`src/rtl/control_sequencer.sv`:
```
// ---------------------------------------------------------------------------
// control_sequencer
//   Turns asynchronous tone-request buttons into a sequence of tones for the
//   tone datapath. Each request plays until the datapath reports done, or
//   until the watchdog aborts it. A fixed silent gap always follows a tone.
//   One further request can wait in a single pending slot. Requests that
//   find no room are discarded and recorded in a sticky flag.
//
// Ports
//   clk          in   system clock; all state changes on the rising edge
//   rst          in   asynchronous active-low reset
//   btn[2:0]     in   async buttons: bit2 = tone A, bit1 = B, bit0 = C
//   done         in   tone finished (sampled only while a tone plays)
//   cv[2:0]      out  one-hot tone select {A,B,C}; 000 = silent
//   busy         out  high whenever the sequencer is not idle
//   timeout      out  one-cycle pulse after a watchdog abort
//   last_tone    out  last ended tone: 0 none, 1 C, 2 B, 3 A
//   played_count out  tones ended by done, wraps 255 -> 0
//   dropped      out  sticky: a request was discarded
//   state_dbg    out  current FSM state (IDLE=0, PLAY=1, GAP=2)
//
// Handshake: there is no valid/ready pair on this block. A request is the
//   rising edge of a synchronised button bit and is accepted, queued or
//   dropped in the cycle it is seen. done is a level sampled on every
//   rising edge while a tone plays and is ignored in every other state.
// ---------------------------------------------------------------------------
module control_sequencer #(
  parameter logic [23:0] TIMEOUT_CYCLES = 24'd16777215,
  parameter logic [15:0] GAP_CYCLES     = 16'd1024
) (
  input  logic       clk,
  input  logic       rst,
  input  logic [2:0] btn,
  input  logic       done,
  output logic [2:0] cv,
  output logic       busy,
  output logic       timeout,
  output logic [1:0] last_tone,
  output logic [7:0] played_count,
  output logic       dropped,
  output logic [1:0] state_dbg
);

  typedef enum logic [1:0] {
    IDLE = 2'd0,
    PLAY = 2'd1,
    GAP  = 2'd2
  } state_t;

  state_t      state_q, state_d;
  logic [2:0]  sync1_q, sync2_q, hist_q;
  logic [2:0]  tone_q, tone_d;
  logic [2:0]  pend_q, pend_d;
  logic        pend_valid_q, pend_valid_d;
  logic [23:0] wd_q, wd_d;
  logic [15:0] gap_q, gap_d;
  logic        timeout_q, timeout_d;
  logic [1:0]  last_q, last_d;
  logic [7:0]  count_q, count_d;
  logic        dropped_q, dropped_d;

  logic [2:0]  press;
  logic [2:0]  winner;

  function automatic logic [1:0] tone_code(input logic [2:0] t);
    if (t[2])      tone_code = 2'd3;
    else if (t[1]) tone_code = 2'd2;
    else if (t[0]) tone_code = 2'd1;
    else           tone_code = 2'd0;
  endfunction

  // A press is the first cycle a synchronised bit is seen high; holding a
  // button does not repeat the request.
  assign press  = sync2_q & ~hist_q;
  assign winner = press[2] ? 3'b100 :
                  press[1] ? 3'b010 :
                  press[0] ? 3'b001 : 3'b000;

  always_ff @(posedge clk or negedge rst) begin
    if (!rst) begin
      state_q      <= IDLE;
      sync1_q      <= 3'b000;
      sync2_q      <= 3'b000;
      hist_q       <= 3'b000;
      tone_q       <= 3'b000;
      pend_q       <= 3'b000;
      pend_valid_q <= 1'b0;
      wd_q         <= 24'd0;
      gap_q        <= 16'd0;
      timeout_q    <= 1'b0;
      last_q       <= 2'd0;
      count_q      <= 8'd0;
      dropped_q    <= 1'b0;
    end else begin
      state_q      <= state_d;
      sync1_q      <= btn;
      sync2_q      <= sync1_q;
      hist_q       <= sync2_q;
      tone_q       <= tone_d;
      pend_q       <= pend_d;
      pend_valid_q <= pend_valid_d;
      wd_q         <= wd_d;
      gap_q        <= gap_d;
      timeout_q    <= timeout_d;
      last_q       <= last_d;
      count_q      <= count_d;
      dropped_q    <= dropped_d;
    end
  end

  always_comb begin
    state_d      = state_q;
    tone_d       = tone_q;
    pend_d       = pend_q;
    pend_valid_d = pend_valid_q;
    wd_d         = wd_q;
    gap_d        = gap_q;
    timeout_d    = 1'b0;
    last_d       = last_q;
    count_d      = count_q;
    // Lower-priority presses in the same cycle as the winner are always lost.
    dropped_d    = dropped_q | (|(press & ~winner));

    case (state_q)
      IDLE: begin
        if (|winner) begin
          state_d = PLAY;
          tone_d  = winner;
          wd_d    = 24'd0;
        end
      end

      PLAY: begin
        if (|winner) begin
          if (pend_valid_q) begin
            dropped_d = 1'b1;
          end else begin
            pend_d       = winner;
            pend_valid_d = 1'b1;
          end
        end
        // done wins over a watchdog expiry in the same cycle.
        if (done) begin
          state_d = GAP;
          gap_d   = 16'd0;
          count_d = count_q + 8'd1;
          last_d  = tone_code(tone_q);
        end else if (wd_q == TIMEOUT_CYCLES - 24'd1) begin
          state_d   = GAP;
          gap_d     = 16'd0;
          timeout_d = 1'b1;
          last_d    = tone_code(tone_q);
        end else begin
          wd_d = wd_q + 24'd1;
        end
      end

      GAP: begin
        if (gap_q == GAP_CYCLES - 16'd1) begin
          // Last silent cycle. The slot is still occupied during this cycle,
          // so a fresh press here is lost if a request is already waiting;
          // with an empty slot the fresh press starts straight away.
          if (pend_valid_q) begin
            state_d      = PLAY;
            tone_d       = pend_q;
            pend_d       = 3'b000;
            pend_valid_d = 1'b0;
            wd_d         = 24'd0;
            if (|winner) dropped_d = 1'b1;
          end else if (|winner) begin
            state_d = PLAY;
            tone_d  = winner;
            wd_d    = 24'd0;
          end else begin
            state_d = IDLE;
          end
        end else begin
          gap_d = gap_q + 16'd1;
          if (|winner) begin
            if (pend_valid_q) begin
              dropped_d = 1'b1;
            end else begin
              pend_d       = winner;
              pend_valid_d = 1'b1;
            end
          end
        end
      end

      default: begin
        state_d = IDLE;
      end
    endcase
  end

  // Outputs decode directly from registers so reset silences them at once.
  assign cv           = (state_q == PLAY) ? tone_q : 3'b000;
  assign busy         = (state_q != IDLE);
  assign timeout      = timeout_q;
  assign last_tone    = last_q;
  assign played_count = count_q;
  assign dropped      = dropped_q;
  assign state_dbg    = state_q;

endmodule
```
`config.mk`:
```
export PLATFORM = asap7
export DESIGN_NAME = control_sequencer
export DESIGN_NICKNAME = d
export VERILOG_FILES = /design/src/rtl/control_sequencer.sv
export SDC_FILE = /design/constraint.sdc
export NUM_CORES = 1
export LEC_CHECK = 0
export BUFFER_PORTS_ARGS = -buffer_cell BUFx2_ASAP7_75t_R
export CAP_MARGIN = 25
export CORE_MARGIN = 1.2
export CORE_UTILIZATION = 65
export CORNER = WC
export CTS_CLUSTER_DIAMETER = 50
export DETAILED_ROUTE_END_ITERATION = 16
export GPL_TIMING_DRIVEN = 0
export MAX_ROUTING_LAYER = M5
export PLACE_DENSITY = 0.86
export SLEW_MARGIN = 25
export SYNTH_ARGS = -nofsm -noshare
export SYNTH_HDL_FRONTEND = slang
export SYNTH_SLANG_ARGS = --single-unit
export TNS_END_PERCENT = 30
```
`constraint.sdc`:
```
# times in ps, capacitances in fF
create_clock -name clk -period 1500 [get_ports clk]
set_input_delay 300 -clock clk [delete_from_list [all_inputs] [get_ports clk]]
set_output_delay 300 -clock clk [all_outputs]
set_load 1 [all_outputs]
```
==> metrics, run 1 <==
area inside the core boundary 80.8 um2; violation count after the first detailed-routing iteration 137; post-route M2 wirelength 341 um; Post-CTS Resized 0; DRC Markers 0; proportion of synthesized flip-flops having asynchronous set or reset 100%; Clock Sinks 70; remaining antenna violation count 0; filler instances 402; number of setup buffers added after CTS 0; highest fanout seen on the critical path 9; most used cells in the layout excluding fill and tap cells 70 x DFFASRHQNx1_ASAP7_75t_R, 70 x TIEHIx1_ASAP7_75t_R, 47 x BUFx2_ASAP7_75t_R; primary flip-flop cell chosen by synthesis mapping DFFASRHQNx1_ASAP7_75t_R; crit-path max cell delay 110 ps; worst-case headroom to the max-slew limit 54.5%; floorplan die area 133 um2; M3 wire length 500 um; detailed-route vias per instance 7.02; Hold Violations, Final 0; count of endpoints failing setup in the final report 0; estimated wirelength of the detail-placed design 721 um; Unique masters post-synth 29; setup repair after global routing missed its margin no; GP Congestion 0.645; clock latency reported for the late side of the worst-skew pair 101 ps; library cell contributing the largest single delay on the critical path DFFASRHQNx1_ASAP7_75t_R; Overall Global Routing Usage 11.9%; list of cells traversed by the critical path INVx1, NAND2x1, NOR2x1, BUFx2; share of layout cells above drive strength 1 25.8%; busiest layer in global routing M2; Longest Clk Path Bufs 2; drt total wl 959 um; largest net degree at the start of global routing 31; M4 usage 1.78%; wire length of the first global-routing pass 1.62 mm; final core occ 78.0%; fin crit share 48.0%; IO Pins 24; total number of placement rows 33; static leakage power 697 nW; fin nets 485; number of warnings printed during yosys synthesis 1; post-layout min period 720 ps; amount of wire on M4 after detailed routing 96 um; DIE WIDTH 11.6 um; Total Neg Setup Slack 0 ps; routed wire length per instance 1.74 um; outcome completed; grt ovf 0; total power 0.0645 mW; Synth Cell Area 54.5 um2; class of the tightest hold or removal check flip-flop to flip-flop; Initial DRT Pass Iterations 4; deepest level of the CTS H-tree 3; CTS tree done; Chip Height 11.6 um; clock edge transition at the registers on the reported setup and hold paths 57 ps; port bufs 23; initial core utilization 67.4%; M3 routing resource usage after global routing 19.1%; critical path startpoint category flip-flop; clock skew 12.2 ps; ANT cells 0; Max Cap Viol 0; type of destination of the critical path output port; maximum resistive drop on vdd 446 uV; Gate Count Post-Synth 374; fraction of the yosys area taken by sequential cells 48.7%; GR Layer Usage M2 20.9%; number of buffers added by the clock tree synthesis step 9; via count of the first global-routing pass 3456; post-route worst hold slack 60.8 ps; area growth from synthesis to final layout 15.8%; data arrival time at the worst-slack endpoint 420 ps; max-slew violation count 0; mean post-synth cell area 0.146 um2; critical path data required time 1200 ps; maximum frequency from static timing analysis 1390 MHz; crit path kind flip-flop to output port; cts hold-fix bufs 0; vias after detailed routing 3860; pin slew with the least headroom to its limit 146 ps; clock tree root driver cell BUFx2_ASAP7_75t_R; power density relative to cell area 1020 nW/um2; number of register bits inferred by synthesis 70
## report_power, final
| part | switching, mW | internal, mW | total (mW) |
|---|---|---|---|
| clock | 0.0166 | 0.00874 | 0.0254 |
| sequential | 0.000503 | 0.0332 | 0.0339 |
| combinational | 0.00288 | 0.00189 | 0.00527 |
## cell families (layout without fill, tap and decap cells)
kind of cell | count (synthesis) | after routing | share of synthesized area, %
AOI/OAI and AO/OA | 118 | 118 | 23.5
xor gates and xnor gates | 6 | 6 | 1.77
adders and majority gates | 1 | 1 | 0.241
buffers and inverters | 63 | 104 | 6.18
DFF | 70 | 70 | 48.7
other | 1 | 70 | 0.0803
and+or+nand+nor | 115 | 115 | 19.5
## cell usage after synthesis, drive strengths merged (11+ instances only)
cell	instances	area [um2]
AOI21	13	1.52
NAND2	16	1.40
AND3	11	0.962
DFFASRHQN	70	26.5
OAI21	31	3.62
OA21	26	2.65
OR3	25	2.19
INV	45	2.03
OR4	22	2.25
BUF	18	1.34
AO21	31	2.71
AND2	14	1.22
## sequential cells by signal, summed over array words and instances, names as in the netlist, 2 cells and up
| signal | count |
|---|---|
| state_dbg | 2 |
| tone_q | 3 |
| played_count | 8 |
| sync2_q | 3 |
| hist_q | 3 |
| pend_q | 3 |
| wd_q | 24 |
| last_tone | 2 |
| gap_q | 16 |
| sync1_q | 3 |
## final cells by class
class                           instances  area (um2)  share of cell area [%]
Tap cell                               66        1.92                    3.05
Inverter                               45        2.03                    3.21
Clock inverter                          6       0.539                   0.855
Sequential cell                        70        26.5                    42.1
Tie cell                               70        3.06                    4.86
Buffer                                 18        1.34                    2.13
Clock buffer                           10       0.860                    1.36
Multi-Input combinational cell        240        24.5                    38.9
Timing Repair Buffer                   25        2.26                    3.58
## path summary, 6_finish.rpt
kind	start	cells past startpoint	endpoint	slack, ps
worst min register to register	sync1_q[2]	1	sync2_q[2]	61
min in group asynchronous	rst	1	played_count[4]	198
worst max-delay path	state_dbg[0]	4	cv[0]	780
worst max register to register	wd_q[5]	7	wd_q[10]	893
worst min-delay path	sync1_q[2]	1	sync2_q[2]	61
max in group asynchronous	rst	2	sync2_q[0]	1187
## metal layers
layer | vias up | part of all wire [%]
M2 | 2138 | 36
M3 | 244 | 52
M7 | - | 0
M6 | 0 | 0
M1 | 1449 | -
M4 | 29 | 10
M5 | 0 | 2.1
## worst max-delay path, delay by kind of cell (launching register included)
family / cells / cell delay, ps
buf+inv: 2 / 87
simple gates: 2 / 125
flops: 1 / 110
## stage by stage
stage / setup slack, ps / cells / area (um2)
global route: 756 / 550 / 63.1
detailed placement: 810 / 534 / 61.7
finish: 780 / 550 / 63.1
floorplan: 875 / 443 / 57.5
global placement: 812 / 532 / 61.1
CTS: 778 / 550 / 63.1
Power figures use the tool's default switching activity.
==> run 2, diff against run 1 <==
ABC_AREA = 1   (was default)
CORE_UTILIZATION = 62   (was 65)
PLACE_DENSITY = 0.82   (was 0.86)
clock period = 700 ps   (was 1500 ps; I/O delays follow)
==> metrics, run 2 <==
Reg power frac 26.9% (-26 points); storage element area 26.5 um2 (unchanged); largest family of logic cells by synthesized area simple AND/OR/NAND/NOR gates; proportion of synthesized flip-flops having asynchronous set or reset 100% (unchanged); worst-case headroom to the max-slew limit 65.0% (+11 points); post-synthesis share of cell area spent on full adders, half adders and majority gates 0% (-0.24 points); clock skew 7.81 ps (-4.44 ps); number of setup buffers added after CTS 0 (unchanged); estimated wirelength of the detail-placed design 993 um (+38%); M3 wire length 702 um (+40%); highest routed layer M5; GP Congestion 0.615 (-4.7%); Synth Cell Area 73.1 um2 (+34%); post-route worst setup slack 198 ps (-582 ps); Chip Height 13.3 um (+15%); port bufs 23 (unchanged); DRC Markers 0 (unchanged); Area after DPL 80.7 um2 (+31%); routed wire length per instance 1.72 um (-1.1%); cts hold-fix bufs 0 (unchanged); most frequent standard cell in the layout excluding fill and tap cells NAND2x1_ASAP7_75t_R; maximum resistive drop on vdd 4730 uV (+960%); number of buffers added by the clock tree synthesis step 9 (unchanged); critical path data required time 560 ps (-640 ps); Hold Violations, Final 0 (unchanged); XOR/XNOR share of the synthesized area 3.95% (+2.2 points); fraction of power spent switching nets 49.3% (+18 points); pin slew with the least headroom to its limit 112 ps (-33.7 ps); fraction of the yosys area taken by sequential cells 36.3% (-12 points); area used by multi-input combinational logic 40.7 um2 (+66%); end of the worst register-to-register path gap_q[6]; area growth from synthesis to final layout 12.9%; floorplan die area 176 um2 (+32%); list of cells traversed by the critical path BUFx6f, INVx5, AND3x1, BUFx2, BUFx2; clock tree root driver cell BUFx4_ASAP7_75t_R; crit path kind flip-flop to output port; most used cell, CP BUFx2_ASAP7_75t_R; primary flip-flop cell chosen by synthesis mapping DFFASRHQNx1_ASAP7_75t_R; area inside the core boundary 114 um2 (+41%); DIE WIDTH 13.3 um (+15%); share of layout cells above drive strength 1 23.3% (-2.5 points); Critical Path Start state_dbg[0]; detailed-route vias per instance 6.55 (-6.7%); post-layout min period 502 ps; drt total wl 1.27 mm (+33%); total power 0.413 mW (+540%); grt ovf 0 (unchanged); crit-path max cell delay 102 ps (-8 ps); type of destination of the critical path output port; setup repair after global routing missed its margin no; max-slew violation count 0 (unchanged); Post-Layout Inst Area 82.5 um2 (+31%); net switching power of the design 0.204 mW (+920%); clock latency reported for the late side of the worst-skew pair 95 ps (-6 ps); power density relative to cell area 5010 nW/um2 (+390%); worst slack at placement 211 ps (-599 ps); amount of wire on M4 after detailed routing 87 um (-9.4%); Longest Clk Path Bufs 2 (unchanged); Post-CTS Resized 0 (unchanged); Max Cap Viol 0 (unchanged); fin crit share 71.7%; via count of the first global-routing pass 4608 (+33%); outcome completed; Commonest cells post-synth 77 x NAND2x1_ASAP7_75t_R, 70 x DFFASRHQNx1_ASAP7_75t_R, 69 x INVx1_ASAP7_75t_R; Critical path destination cv[2]; violation count after the first detailed-routing iteration 81 (-41%); proportion of netlist area held by the largest area contributor 36.3% (-12 points); most used standard cell by instance count after synthesis NAND2x1_ASAP7_75t_R; fraction of power consumed by the clock network 15.0% (-24 points); biggest area contributors in the synthesized netlist DFFASRHQNx1_ASAP7_75t_R 36%, NAND2x1_ASAP7_75t_R 9.2%, OAI21x1_ASAP7_75t_R 7.8%; count of endpoints failing setup in the final report 0 (unchanged); Overall Global Routing Usage 12.0% (+0.11 points); library cell contributing the largest single delay on the critical path DFFASRHQNx1_ASAP7_75t_R; total number of placement rows 39 (+18%); Internal Power 0.209 mW (+380%); highest fanout seen on the critical path 8 (-1); initial core utilization 64.3% (-3.1 points); static leakage power 837 nW (+20%); Initial DRT Pass Iterations 4 (unchanged); wire length of the first global-routing pass 2.17 mm (+34%); class of the tightest hold or removal check input pin to flip-flop; maximum frequency from static timing analysis 1990 MHz; Combinational Power Share 58.1% (+50 points); compound-gate portion of the synthesized area 19.9% (-3.6 points); R2R cell count 9 (+2); data arrival time at the worst-slack endpoint 362 ps (-58 ps); fin nets 662 (+36%); deepest level of the CTS H-tree 3 (unchanged); clock edge transition at the registers on the reported setup and hold paths 41 ps (-15 ps); Clock Sinks 70 (unchanged); register with the highest flop count wd_q; CTS tree done; number of warnings printed during yosys synthesis 1 (unchanged); Gate Count Post-Synth 551 (+47%); vias after detailed routing 4840 (+25%); Unique masters post-synth 34 (+17%); filler instances 614 (+53%); largest net degree at the start of global routing 28 (-9.7%); register-to-register path setup slack 202 ps (-691 ps); cell type contributing the most total cell area after synthesis DFFASRHQNx1_ASAP7_75t_R; mean post-synth cell area 0.133 um2 (-8.9%); max reg flops 24 (unchanged); ANT cells 0 (unchanged); critical path startpoint category flip-flop; R2R Path Start wd_q[8]; IO Pins 24 (unchanged); post-route M2 wirelength 460 um (+35%); number of register bits inferred by synthesis 70 (unchanged); most used cells in the layout excluding fill and tap cells 77 x NAND2x1_ASAP7_75t_R, 70 x DFFASRHQNx1_ASAP7_75t_R, 70 x TIEHIx1_ASAP7_75t_R; remaining antenna violation count 0 (unchanged); Total Neg Setup Slack 0 ps (unchanged); synthesized-area fraction occupied by and/or/nand/nor cells 31.8% (+12 points)
## run 2: changes by cell type in the layout (fill, tap and decap cells not counted), moves of 18 or more
cell / before / now
NAND2x2_ASAP7_75t_R: 0 / 18
NOR2x1_ASAP7_75t_R: 9 / 63
OAI21x1_ASAP7_75t_R: 31 / 49
INVx1_ASAP7_75t_R: 42 / 69
OR4x1_ASAP7_75t_R: 22 / 1
NAND2x1_ASAP7_75t_R: 16 / 77
## run 2: metal layers
metal	GRT usage (%)	up-vias
M1	-	1888
M2	20.5	2689
M3	20.0	230
M4	1.85	33
M5	2.13	0
M6	-	0
M7	-	-
## run 2: cell type report
type	instances	area share (%)
multi-input combinational	384	49.3
sequential	70	32.2
inverter	77	4.40
tie	70	3.71
timing repair buffer	25	2.77
tap	78	2.76
buffer	19	2.65
clock buffer	9	1.11
clock inverter	7	1.11
## run 2: power by group through the flow
stage / Sequential [mW] / Clock (mW) / Combinational [mW]
6_report: 0.111 / 0.0620 / 0.240
5_1_grt: 0.113 / 0.0650 / 0.252
4_1_cts: 0.111 / 0.0622 / 0.241
3_5_place_dp: 0.113 / 0 / 0.240
3_3_place_gp: 0.113 / 0 / 0.236
2_1_floorplan: 0.111 / 0 / 0.203
## run 2: worst min path at each step
stage,startpoint,to,slack (ps),depth (start not counted)
after detailed placement,sync1_q[1],sync2_q[1],71,1
after CTS,btn[1],sync1_q[1],38,1
after floorplan,sync1_q[0],sync2_q[0],67,1
after global routing,btn[1],sync1_q[1],33,1
final,btn[2],sync1_q[2],39,1
after global placement,sync1_q[1],sync2_q[1],68,1
## run 2: kinds of logic (layout without fill, tap and decap cells)
logic type / Yosys count / count (layout)
XOR/XNOR: 18 / 18
buffers and inverters: 96 / 137
AND/OR/NAND/NOR: 236 / 236
AO/OA/AOI/OAI: 130 / 130
flip-flops: 70 / 70
other: 1 / 70
## run 2: critical path, delay by kind of cell (launching register included)
kind / cells / cell delay (ps)
buf+inv: 4 / 125
flops: 1 / 102
simple gates: 1 / 39
## run 2: per-stage QoR
stage / std cells / hold WS [ps] / utilization (%)
final: 739 / 38.9 / 72.6
after global routing: 739 / 32.7 / 72.6
after CTS: 739 / 37.7 / 72.6
after detailed placement: 723 / 71.1 / 70.9
after global placement: 721 / 67.9 / 70.4
after floorplan: 620 / 67.2 / -
